--- src/rtl/ifu_fetch.sv ---
// Instruction fetch: holds the PC, issues one imem read at a time and hands {inst, pc} to decode.
// Latency: inst_valid the cycle after rsp_valid; next request the cycle after decode accepts.
module ifu_fetch #(
   parameter logic [31:0] RESET_PC = 32'h8000_0000,
   parameter int          PC_STEP  = 4
) (
   input  logic        clk,
   input  logic        rst,
   output logic        imem_req_valid,
   input  logic        imem_req_ready,
   output logic [31:0] imem_req_addr,
   input  logic        imem_rsp_valid,
   input  logic [31:0] imem_rsp_data,
   output logic        inst_valid,
   input  logic        inst_ready,
   output logic [31:0] inst,
   output logic [31:0] inst_pc,
   input  logic        redirect_valid,
   input  logic [31:0] redirect_pc,
   input  logic        halt,
   output logic        halted
);

   typedef enum logic [1:0] {REQ, WAIT, HOLD, HALT} state_t;

   state_t      state, state_nxt;
   logic [31:0] pc, pc_nxt;
   logic        kill, kill_nxt;
   logic [31:0] inst_q, inst_pc_q;
   logic        latch;
   logic [31:0] target;

   assign target = {redirect_pc[31:2], 2'b00};

   always_ff @(posedge clk) begin
      if (rst) begin
         state     <= REQ;
         pc        <= RESET_PC;
         kill      <= 1'b0;
         inst_q    <= '0;
         inst_pc_q <= '0;
      end else begin
         state <= state_nxt;
         pc    <= pc_nxt;
         kill  <= kill_nxt;
         if (latch) begin
            inst_q    <= imem_rsp_data;
            inst_pc_q <= pc;
         end
      end
   end

   always_comb begin
      state_nxt = state;
      pc_nxt    = pc;
      kill_nxt  = kill;
      latch     = 1'b0;
      case (state)
         REQ: begin
            if (redirect_valid) pc_nxt = target;
            if (imem_req_ready) begin
               state_nxt = WAIT;
               // The word already in flight belongs to the old path.
               if (redirect_valid) kill_nxt = 1'b1;
            end
         end
         WAIT: begin
            if (redirect_valid) begin
               pc_nxt   = target;
               kill_nxt = 1'b1;
            end
            if (imem_rsp_valid) begin
               if (kill || redirect_valid) begin
                  kill_nxt  = 1'b0;
                  state_nxt = REQ;
               end else begin
                  latch     = 1'b1;
                  state_nxt = HOLD;
               end
            end
         end
         HOLD: begin
            if (redirect_valid) begin
               pc_nxt    = target;
               state_nxt = REQ;
            end else if (inst_ready && halt) begin
               state_nxt = HALT;
            end else if (inst_ready) begin
               pc_nxt    = pc + 32'(PC_STEP);
               state_nxt = REQ;
            end
         end
         HALT: state_nxt = HALT;
         default: state_nxt = REQ;
      endcase
   end

   // Outputs are held at zero for as long as reset is asserted.
   assign imem_req_valid = !rst && (state == REQ);
   assign imem_req_addr  = rst ? 32'h0 : pc;
   assign inst_valid     = !rst && (state == HOLD);
   assign inst           = rst ? 32'h0 : inst_q;
   assign inst_pc        = rst ? 32'h0 : inst_pc_q;
   assign halted         = !rst && (state == HALT);

endmodule

--- config.mk ---
export PLATFORM = asap7
export DESIGN_NAME = ifu_fetch
export DESIGN_NICKNAME = d
export VERILOG_FILES = /design/src/rtl/ifu_fetch.sv
export SDC_FILE = /design/constraint.sdc
export NUM_CORES = 1
export LEC_CHECK = 0
export ABC_AREA = 1
export BUFFER_PORTS_ARGS = -buffer_cell BUFx2_ASAP7_75t_R
export CORE_UTILIZATION = 45
export CORNER = BC
export DETAILED_ROUTE_END_ITERATION = 7
export PLACE_DENSITY = 0.73
export SLEW_MARGIN = 0
export SYNTH_ARGS = -nofsm -noshare
export SYNTH_HDL_FRONTEND = slang
export SYNTH_SLANG_ARGS = --single-unit
--- constraint.sdc ---
# times in ps, capacitances in fF
create_clock -name clk -period 200 [get_ports clk]
set_input_delay 40 -clock clk [delete_from_list [all_inputs] [get_ports clk]]
set_output_delay 40 -clock clk [all_outputs]
set_load 0.5 [all_outputs]
[Word-level counts from Yosys, hierarchy flattened]
Cells that the tools add are included.
Storage, ports and cells
  register bits after elaboration: 99
  logic and storage cells: 51
Operators by class
  eq/ne operators: 9
  add/subtract/negate cells: 1
  mux-type cells: 23
  reduce and logical (&&, ||, !) cells: 13
Operator list (count)
  $mux 32: 7
  $pmux 32 s2: 1
  $add 32x3->32 const B: 1
  $mux 2: 6
  $pmux 2 s4: 1
  $mux 1: 7
  $ne 3x3->1 const B: 2
  $eq 2x2->1 const B: 2
  $logic_and 1x1->1: 4
  $ne 2x2->1 const B: 2
  $ne 4x4->1 const B: 1
  $reduce_and 4->1: 1
  $reduce_bool 2->1: 2
  $reduce_and 3->1: 1
  $eq 2x1->1 const B: 1
  $logic_not 2->1: 1
  $ne 2x1->1 const B: 1
  $pmux 1 s2: 1
  $reduce_and 2->1: 1
  $reduce_or 2->1: 1
  $logic_not 1->1: 1
  $logic_or 1x1->1: 1

[Depth between registers and ports, before layout]
Gate-level depths: netlist of run 1.
  depth after elaboration: 5
  depth in mapped cells: 9

[Worst setup path after synthesis of run 1]
Ideal clock, no wire load.
  path type: register to register
  start: register state[1]
  end: register inst_q[23]
  setup time: 15.0 ps
  slack: 8.6 ps
  period minus slack after synthesis: 191.4 ps
  buffers on the path: 2
  arrival time: 176.4 ps
  cell stages (with the launch flop): 10
  cells stage by stage: DFFHQNx1 -> INVx2 -> NOR2x2 -> AND3x1 -> AND2x4 -> INVx3 -> BUFx12f -> BUFx6f -> AOI21x1 -> OA21x2
On the way
  word-level cells in the longest chain between the ends: 2
RTL lines
  from (decl): RTL line 26  | state_t state, state_nxt;
  from (signal assigned): RTL line 43  | state <= state_nxt;
  $eq 2x1->1: RTL line 58  | case (state)
  $mux 1: RTL line 58
  to (signal assigned): RTL line 47  | inst_q <= imem_rsp_data;
  to (decl): RTL line 29  | logic [31:0] inst_q, inst_pc_q;
Every way passes these cells.
A chain may end at the register's enable or synchronous reset.

[Worst setup path after layout of run 1]
  start: register state[1]
  end: register inst_q[19]
Same word-level chain as after synthesis.

==> results of run 1 <==
power groups by stage:
stage | Combinational, W | Sequential, W | Clock [W]
after floorplan | 0.000722 | 0.00101 | 0
after global placement | 0.000862 | 0.00103 | 0
after detailed placement | 0.000866 | 0.00103 | 0
after CTS | 0.000906 | 0.00100 | 0.000553
final | 0.000950 | 0.00100 | 0.000548
after global routing | 0.000994 | 0.00101 | 0.000573
worst max-delay path, cell delays in order (launching register included):
cell and delay [ps]:
DFFHQNx1 45, INVx2 11, BUFx6f 15, NOR2x2 8
AND3x4 21, AND2x4 20, INVx8 9, BUFx12f 15
BUFx6f 14, AOI21x1 9, OA21x2 17
routing by layer:
metal | track usage (%) | share of wire (%) | vias up
M1 | - | - | 2703
M5 | 3.19 | 4.6 | 0
M3 | 17.1 | 46 | 341
M2 | 21.2 | 41 | 3486
M7 | 0 | 0 | -
M6 | 0 | 0 | 0
M4 | 2.38 | 8.5 | 98
what timing repair did:
item / 4_1_cts / 5_1_grt
setup buffers: 2 / 11
pin swaps: 0 / 6
hold buffers: 14 / 13
hold endpoints to repair: 14 / 13
cloned: 1 / 4
resized for setup: 8 / 19
setup endpoints to repair: 4 / 58
flip-flops by register name, indices dropped and copies added, names as in the netlist:
register / count
inst_pc_q: 30
inst_q: 32
kill: 1
pc: 30
state: 2
kinds of logic after synthesis:
family                    Yosys count
and+or+nand+nor                   274
AOI/OAI and AO/OA                 237
DFF                                95
buffers and inverters              94
xor gates and xnor gates            2
other                               1
cells in the mapped netlist:
library cell,number
NOR2x2,5
AOI211x1,1
INVx4,1
INVx2,3
AOI221x1,1
BUFx6f,5
OAI21x1,41
BUFx3,11
XOR2x2,2
AND2x2,6
OR3x1,2
AND2x4,1
NAND2x1,52
NOR2x1,137
OA21x2,42
BUFx12f,5
NAND2x2,25
AO21x1,59
INVx1,18
AOI21x1,93
INVx3,1
NAND3x1,26
TIELOx1,1
BUFx2,50
AND3x1,10
OR2x2,10
DFFHQNx1,95
how the worst max path moves through the flow:
stage | startpoint | to | slack, ps | cells after the start
after detailed placement | redirect_valid | pc[29]$_SDFFE_PP0P_ | 8 | 8
after CTS | state[1]$_SDFFE_PP0P_ | halted | 0.3 | 4
after global placement | redirect_valid | pc[30]$_SDFFE_PP0P_ | 9 | 8
after floorplan | state[1]$_SDFFE_PP0P_ | inst_q[23]$_SDFFE_PP0P_ | 9 | 9
after global routing | state[1]$_SDFFE_PP0P_ | inst_pc_q[6]$_SDFFE_PP0P_ | -5 | 9
final | state[1]$_SDFFE_PP0P_ | inst_q[19]$_SDFFE_PP0P_ | 2 | 10
through the flow:
| stage | hold slack, ps | TNS, ps | util [%] |
|---|---|---|---|
| 6_report | 3.18 | 0 | 57.4 |
| 5_1_grt | 0.0961 | -45.2 | 57.4 |
| 4_1_cts | 0.304 | 0 | 55.9 |
| 3_5_place_dp | 40.4 | 0 | 53.6 |
| 3_3_place_gp | 40.0 | 0 | 53.6 |
| 2_1_floorplan | 38.5 | 0 | - |
final cells by class:
| class | count | area (um^2) | share of cell area, % |
|---|---|---|---|
| well taps | 102 | 2.97 | 2.69 |
| tie cells | 4 | 0.175 | 0.158 |
| flip-flops and latches | 95 | 27.7 | 25.1 |
| repair inverters | 1 | 0.0875 | 0.0791 |
| clock buffers | 12 | 1.82 | 1.65 |
| clock inverters | 4 | 0.889 | 0.804 |
| repair buffers | 262 | 22.1 | 20.0 |
| inverters | 23 | 1.20 | 1.08 |
| multi-input cells | 513 | 53.6 | 48.5 |
==> results.tsv, run 1 <==
stage	metric	value	unit
clock_network	Clk pin slew, worst setup/hold paths	24	ps
pwr	sw power	0.000891	W
yosys	cell taking the most area after synthesis	DFFHQNx1	
clock_network	htree depth	3	
yosys	adder-cell area share of the yosys netlist	0	%
place	Port-buffer cells	163	
floorplan	initial core utilization	46.2	%
finish	commonest non-fill, non-tap cells in the layout	BUFx2, NOR2x1, AOI21x1, DFFHQNx1, AO21x1	
clock_network	CTS Root Cell	BUFx4	
global_route	first-pass GRT wire length	3020	um
floorplan	Die X	16.1	um
yosys	Area contributors post-synth	DFFHQNx1, NOR2x1, AOI21x1, AO21x1, OAI21x1	
floorplan	die area	258	um^2
finish	final net count	980	
timing	slew margin rel.	77.6	%
clock_network	clock latency on the worst-skew pair	50	ps
timing	Setup Viol. Count Final	0	
drt	M3 wire len	902	um
yosys	Yosys cell types	27	
clock_network	CTS tree	done	
yosys	Post-Syn Area	89.0	um^2
place	GPL Wtd Cong	0.569	
yosys	main combinational cell family by area after synthesis	simple AND/OR/NAND/NOR gates	
floorplan	I/O pin cnt	170	
drt	DR pass1 iterations	3	
global_route	gr usage total	8.98	%
drt	vias	6628	
yosys	Synth Warn #	1	
status	status	complete, no violations	
setup_path	Max FO, Critical Path	6	
drt	Post-Route WL	1950	um
finish	design area	111	um^2
global_route	global route overflow	0	
timing	Worst-Margin Slew	71.6	ps
timing	Final period util	99.2	%
drt	wl on M2	790	um
global_route	largest net degree at the start of global routing	31	
setup_path	crit path DAT	242	ps
pwr	Worst VDD drop	5.49	mV
setup_path	Worst R2R Path Depth	10	
floorplan	die extent in y	16.1	um
clock_network	Clock Path Buffers	2	
pwr	Combinational Power Share	38.0	%
drt	drc violations	0	
drt	drt wl/cell	1.92	um
timing	f_max	5040	MHz
finish	proportion of layout cells with a drive suffix above 1	41.5	%
hold_path	HP Class	input pin to flop	
hold_path	hold_sp	imem_rsp_valid	
clock_network	number of CTS-inserted buffers	9	
yosys	Yosys reg bits	95	
setup_path	reg2reg start	state[1]$_SDFFE_PP0P_	
setup_path	Worst R2R End	inst_q[19]$_SDFFE_PP0P_	
place	HPWL reported at the end of detailed placement	1500	um
finish	post-route insts no fill	1016	
drt	via/cell ratio	6.52	
global_route	vias in the first global route	6229	
timing	count of pins over their slew limit	0	
timing	unrepaired setup endpoints after global routing	yes	
timing	Period minus WS final	198	ps
pwr	Pint	0.00161	W
setup_path	Required @ worst endpoint	243	ps
setup_path	register-to-register setup slack	2	ps
setup_path	Crit Path Category	flop to flop	
clock_network	CTS sink count	95	
pwr	Reg power frac	40.0	%
timing	Hold Fails Final Rpt	0	
run	Max Cap Viol	0	
drt	drt first-iter violations	106	
hold_path	Hold Path Stages	2	
finish	growth of design area from synthesis to finish	24.3	%
pwr	clock network fraction of design power	21.9	%
setup_path	Worst setup SP type	flop	
floorplan	core area	193	um^2
yosys	xor-xnor portion of the synthesized cell area	0.361	%
place	pre-CTS setup slack	7.54	ps
timing	setup ws final	1.54	ps
yosys	Synth Area per Inst	0.127	um^2
setup_path	Worst Setup End Kind	flop	
place	Inst Count DP	956	
timing	clock skew	3.98	ps
pwr	switch share	35.7	%
drt	M4 wire len	166	um
yosys	Gate Count Post-Synth	703	
yosys	post-synth top area share	31.1	%
pwr	Lkg Pwr	70.0	nW
yosys	Simple-Gate Fraction of Synth Area	31.1	%
place	Cell Area, Placed	103	um^2
yosys	post-synthesis compound-gate area fraction	28.6	%
hold_path	Hold Path End	kill$_SDFFE_PP0P_	
pwr	Power Dens Cells	22600	nW/um^2
finish	commonest non-fill, non-tap cell in the layout	BUFx2	
finish	number of antenna diodes	0	
floorplan	num rows	51	
pwr	Tot Pwr	0.00250	W
drt	Post-DRT Antenna Nets	0	
finish	fillcell total	1080	
yosys	register area share after synthesis	31.1	%
Power figures use the tool's default switching activity.
==> run 2, diff against run 1 <==
RECOVER_POWER = 50   (was default)
==> run 2 against run 1 <==
Against the previous run: register-to-register slack about the same; combinational power is essentially flat; clock power about the same; worst hold slack is essentially flat; largest cell class unchanged; highest routed layer unchanged.
==> results.tsv, run 2 (same netlist as run 1, synthesis figures left out) <==
stage	metric	value	unit
status	status	complete, no violations	
timing	slew margin rel.	77.6	%
place	pre-CTS setup slack	7.54	ps
clock_network	Clock Path Buffers	2	
timing	Hold Fails Final Rpt	0	
finish	commonest non-fill, non-tap cells in the layout	BUFx2, NOR2x1, AOI21x1, DFFHQNx1, AO21x1	
global_route	vias in the first global route	6229	
pwr	Lkg Pwr	70.0	nW
clock_network	CTS sink count	95	
floorplan	num rows	51	
pwr	Worst VDD drop	5.49	mV
finish	final net count	980	
drt	via/cell ratio	6.52	
place	Port-buffer cells	163	
finish	post-route insts no fill	1016	
place	GPL Wtd Cong	0.569	
drt	drt first-iter violations	106	
drt	vias	6628	
global_route	gr usage total	8.98	%
setup_path	crit path DAT	242	ps
clock_network	CTS Root Cell	BUFx4	
floorplan	die area	258	um^2
run	Max Cap Viol	0	
timing	count of pins over their slew limit	0	
finish	top flop regs	inst_q (32), inst_pc_q (30), pc (30)	
timing	f_max	5040	MHz
timing	clock skew	3.98	ps
clock_network	clock latency on the worst-skew pair	50	ps
global_route	largest net degree at the start of global routing	31	
setup_path	Max FO, Critical Path	6	
finish	growth of design area from synthesis to finish	24.2	%
place	HPWL reported at the end of detailed placement	1500	um
floorplan	die extent in y	16.1	um
timing	Worst-Margin Slew	71.6	ps
drt	Post-Route WL	1950	um
finish	Reg area	27.7	um^2
finish	Multi-input gate area	53.6	um^2
setup_path	Worst Setup End Kind	flop	
timing	setup ws final	1.54	ps
setup_path	Required @ worst endpoint	243	ps
global_route	first-pass GRT wire length	3020	um
drt	drc violations	0	
pwr	Power Dens Cells	22600	nW/um^2
global_route	global route overflow	0	
drt	DR pass1 iterations	3	
floorplan	initial core utilization	46.2	%
timing	Min Hold Slack	3.18	ps
finish	Biggest register	inst_q	
setup_path	Worst setup SP type	flop	
floorplan	core area	193	um^2
finish	fillcell total	1082	
clock_network	htree depth	3	
drt	drt wl/cell	1.92	um
timing	Setup Viol. Count Final	0	
pwr	Tot Pwr	0.00250	W
clock_network	CTS tree	done	
drt	Post-DRT Antenna Nets	0	
floorplan	Die X	16.1	um
timing	setup total negative slack	0	ps
place	Inst Count DP	956	
clock_network	Clk pin slew, worst setup/hold paths	24	ps
finish	number of antenna diodes	0	
setup_path	Crit Path Category	flop to flop	
timing	Final period util	99.2	%
timing	unrepaired setup endpoints after global routing	yes	
finish	commonest non-fill, non-tap cell in the layout	BUFx2	
floorplan	I/O pin cnt	170	
timing	Period minus WS final	198	ps
finish	Largest register FFs	32	
finish	proportion of layout cells with a drive suffix above 1	41.5	%
hold_path	HP Class	input pin to flop	
clock_network	number of CTS-inserted buffers	9	
run 2: critical path: stages, from the launching register on:
cell	delay, ps
DFFHQNx1	45
INVx2	11
BUFx6f	15
NOR2x2	8
AND3x4	21
AND2x4	20
INVx8	9
BUFx12f	15
BUFx6f	14
AOI21x1	9
OA21x2	17
run 2: path summary, 6_finish.rpt:
path / startpoint / cells after the start / slack, ps / endpoint
setup / recovery: state[1]$_SDFFE_PP0P_ / 10 / 2 / inst_q[19]$_SDFFE_PP0P_
hold / removal: imem_rsp_valid / 2 / 3 / kill$_SDFFE_PP0P_
setup reg to reg: state[1]$_SDFFE_PP0P_ / 10 / 2 / inst_q[19]$_SDFFE_PP0P_
hold reg to reg: kill$_SDFFE_PP0P_ / 1 / 44 / kill$_SDFFE_PP0P_
run 2: final cells by class:
class,instances,area share [%]
multi-input combinational,513,48.5
clock inverter,4,0.805
inverter,23,1.08
timing repair inverter,1,0.0792
tap,102,2.69
timing repair buffer,262,20.0
tie,4,0.158
clock buffer,12,1.65
sequential,95,25.1
run 2: where the power goes:
part	switching (W)	leakage, nW	internal (W)
Clock	0.000285	1.99	0.000262
Combinational	0.000502	52.4	0.000446
Sequential	0.000104	15.6	0.000896
run 2: layer usage:
metal / global-route usage (%) / vias to the layer above / wire [um]
M7: 0 / - / 0
M6: 0 / 0 / 0
M5: 3.19 / 0 / 90
M4: 2.38 / 98 / 166
M3: 17.1 / 341 / 902
M2: 21.2 / 3486 / 790
M1: - / 2703 / -
run 2: repair_timing:
| item | in CTS | in global routing |
|---|---|---|
| setup endpoints to repair | 4 | 58 |
| setup buffers | 2 | 11 |
| cloned | 1 | 4 |
| resized for setup | 8 | 19 |
| hold buffers | 14 | 13 |
| hold endpoints to repair | 14 | 13 |
| pin swaps | 0 | 6 |
run 2: per-stage QoR:
step | cell area (um^2) | util [%]
2_1_floorplan | 89.1 | -
3_3_place_gp | 103 | 53.6
3_5_place_dp | 103 | 53.6
4_1_cts | 108 | 55.9
5_1_grt | 111 | 57.4
6_report | 111 | 57.4
==> run 3, diff against run 2 <==
GPL_TIMING_DRIVEN = 0   (was default)
==> run 3 against run 2 <==
Against the previous run: first-iteration DRC count is 40% lower; routed wire length is 6.4% higher; combinational power is 1% higher.
==> results.tsv, run 3 (same netlist as run 1, synthesis figures left out) <==
stage	metric	value	unit
drt	Post-Route WL	2070	um
timing	slew margin rel.	82.5	%
setup_path	Crit Path Category	flop to flop	
finish	growth of design area from synthesis to finish	26.1	%
timing	Setup Viol. Count Final	0	
drt	Post-DRT Antenna Nets	0	
timing	unrepaired setup endpoints after global routing	yes	
drt	M3 wire len	984	um
place	GPL Wtd Cong	0.573	
timing	setup total negative slack	0	ps
setup_path	Worst Setup End Kind	flop	
setup_path	CP delay by family, top	buffers and inverters	
floorplan	die area	258	um^2
finish	Biggest register	inst_q	
drt	wl on M2	811	um
clock_network	clock latency on the worst-skew pair	51	ps
drt	vias	6793	
setup_path	Worst R2R Path Depth	10	
clock_network	Clk pin slew, worst setup/hold paths	24	ps
finish	final net count	1004	
pwr	Worst VDD drop	7.89	mV
setup_path	reg2reg start	state[1]$_SDFFE_PP0P_	
setup_path	Worst path max stage delay	47	ps
finish	Largest register FFs	32	
clock_network	htree depth	3	
global_route	vias in the first global route	6368	
floorplan	I/O pin cnt	170	
pwr	Tot Pwr	0.00252	W
setup_path	crit-path cells	INVx2 -> BUFx3 -> NOR2x2 -> AND3x4 -> AND2x4 -> INVx4 -> BUFx12f -> BUFx12f -> AOI21x1 -> OA21x2	
clock_network	CTS tree	done	
floorplan	die extent in y	16.1	um
floorplan	num rows	51	
timing	count of pins over their slew limit	0	
timing	Min Hold Slack	2.47	ps
timing	Hold Fails Final Rpt	0	
setup_path	crit path DAT	241	ps
timing	clock skew	4.50	ps
finish	number of antenna diodes	0	
setup_path	crit path buf inv count	5	
finish	final core utilization	58.2	%
global_route	largest net degree at the start of global routing	20	
floorplan	initial core utilization	46.2	%
setup_path	Worst setup SP type	flop	
clock_network	CTS Root Cell	BUFx4	
clock_network	CTS sink count	95	
hold_path	Hold Path Stages	3	
drt	M4 wire len	184	um
finish	commonest non-fill, non-tap cells in the layout	BUFx2, NOR2x1, AOI21x1, DFFHQNx1, AO21x1	
setup_path	Worst R2R End	inst_q[24]$_SDFFE_PP0P_	
pwr	Lkg Pwr	69.7	nW
pwr	Power Dens Cells	22500	nW/um^2
finish	commonest non-fill, non-tap cell in the layout	BUFx2	
place	HPWL reported at the end of detailed placement	1620	um
drt	drc violations	0	
global_route	first-pass GRT wire length	3230	um
floorplan	Die X	16.1	um
status	status	complete, no violations	
hold_path	HP Class	input pin to flop	
drt	DR pass1 iterations	3	
setup_path	Required @ worst endpoint	243	ps
floorplan	core area	193	um^2
clock_network	number of CTS-inserted buffers	9	
drt	via/cell ratio	6.53	
timing	Period minus WS final	198	ps
global_route	gr usage total	9.74	%
timing	f_max	5050	MHz
hold_path	Hold Path End	pc[4]$_SDFFE_PP0P_	
clock_network	Clock Path Buffers	2	
finish	top flop regs	inst_q (32), inst_pc_q (30), pc (30)	
setup_path	slowest cell on the critical path	DFFHQNx2	
drt	drt wl/cell	1.99	um
finish	fillcell total	1052	
run	Max Cap Viol	0	
place	Port-buffer cells	162	
hold_path	hold_sp	redirect_pc[4]	
drt	drt first-iter violations	64	
setup_path	cell repeated most along the worst path	BUFx12f	
global_route	global route overflow	0	
timing	Final period util	99.0	%
setup_path	Max FO, Critical Path	10	
timing	Worst-Margin Slew	56.0	ps
setup_path	register-to-register setup slack	2	ps
finish	proportion of layout cells with a drive suffix above 1	43.5	%
==> run 3: area by class of cell <==
| type | count | area, um^2 | area share, % |
|---|---|---|---|
| repair buffers | 217 | 16.2 | 14.5 |
| clock buffers | 11 | 1.79 | 1.60 |
| plain buffers | 70 | 6.82 | 6.08 |
| multi-input cells | 513 | 53.6 | 47.8 |
| clock inverters | 5 | 1.63 | 1.46 |
| tie cells | 4 | 0.175 | 0.156 |
| well taps | 102 | 2.97 | 2.65 |
| flip-flops and latches | 95 | 27.8 | 24.8 |
| inverters | 23 | 1.15 | 1.03 |
==> run 3: report_power, final <==
group	total [W]	internal (W)	leakage, nW	switching, W
logic	0.000959	0.000434	51.7	0.000524
clock network	0.000581	0.000272	2.18	0.000309
registers	0.000984	0.000898	15.8	0.0000860
==> run 3: timing repair <==
item	4_1_cts	5_1_grt
cloned	1	1
endpoints found under the setup margin	49	54
pin swaps	0	3
endpoints found under the hold margin	32	1
setup buffers	4	16
gates resized for setup	13	9
hold buffers	32	1
==> run 3: worst max-delay path by stage <==
stage	from	to	slack [ps]	cells past startpoint
final	state[1]$_SDFFE_PP0P_	inst_q[24]$_SDFFE_PP0P_	2	10
after global routing	state[1]$_SDFFE_PP0P_	inst_q[26]$_SDFFE_PP0P_	-3	10
after CTS	state[1]$_SDFFE_PP0P_	halted	-10	5
after detailed placement	redirect_valid	pc[22]$_SDFFE_PP0P_	-9	9
after global placement	redirect_valid	pc[21]$_SDFFE_PP0P_	-9	9
after floorplan	state[1]$_SDFFE_PP0P_	inst_q[23]$_SDFFE_PP0P_	9	9
==> run 3: worst min-delay path: cells and delay by family <==
| kind | cells | cell delay (ps) |
|---|---|---|
| buffers and inverters | 1 | 12 |
| AO/OA/AOI/OAI | 2 | 15 |
==> run 3: routing by layer <==
layer | GRT usage [%] | part of all wire, % | up-vias
M3 | 19.2 | 47 | 363
M2 | 22.5 | 39 | 3570
M5 | 3.41 | 4.5 | 2
M6 | 0 | 0 | 0
M1 | - | - | 2751
M4 | 2.41 | 8.9 | 107
M7 | 0 | 0 | -
==> run 3: metrics by stage <==
| stage | setup WS, ps | cells | area (um^2) |
|---|---|---|---|
| after floorplan | 8.59 | 706 | 89.1 |
| after global placement | -8.62 | 970 | 104 |
| after detailed placement | -8.93 | 970 | 104 |
| after CTS | -10.2 | 1023 | 111 |
| after global routing | -2.63 | 1040 | 112 |
| final | 2.06 | 1040 | 112 |
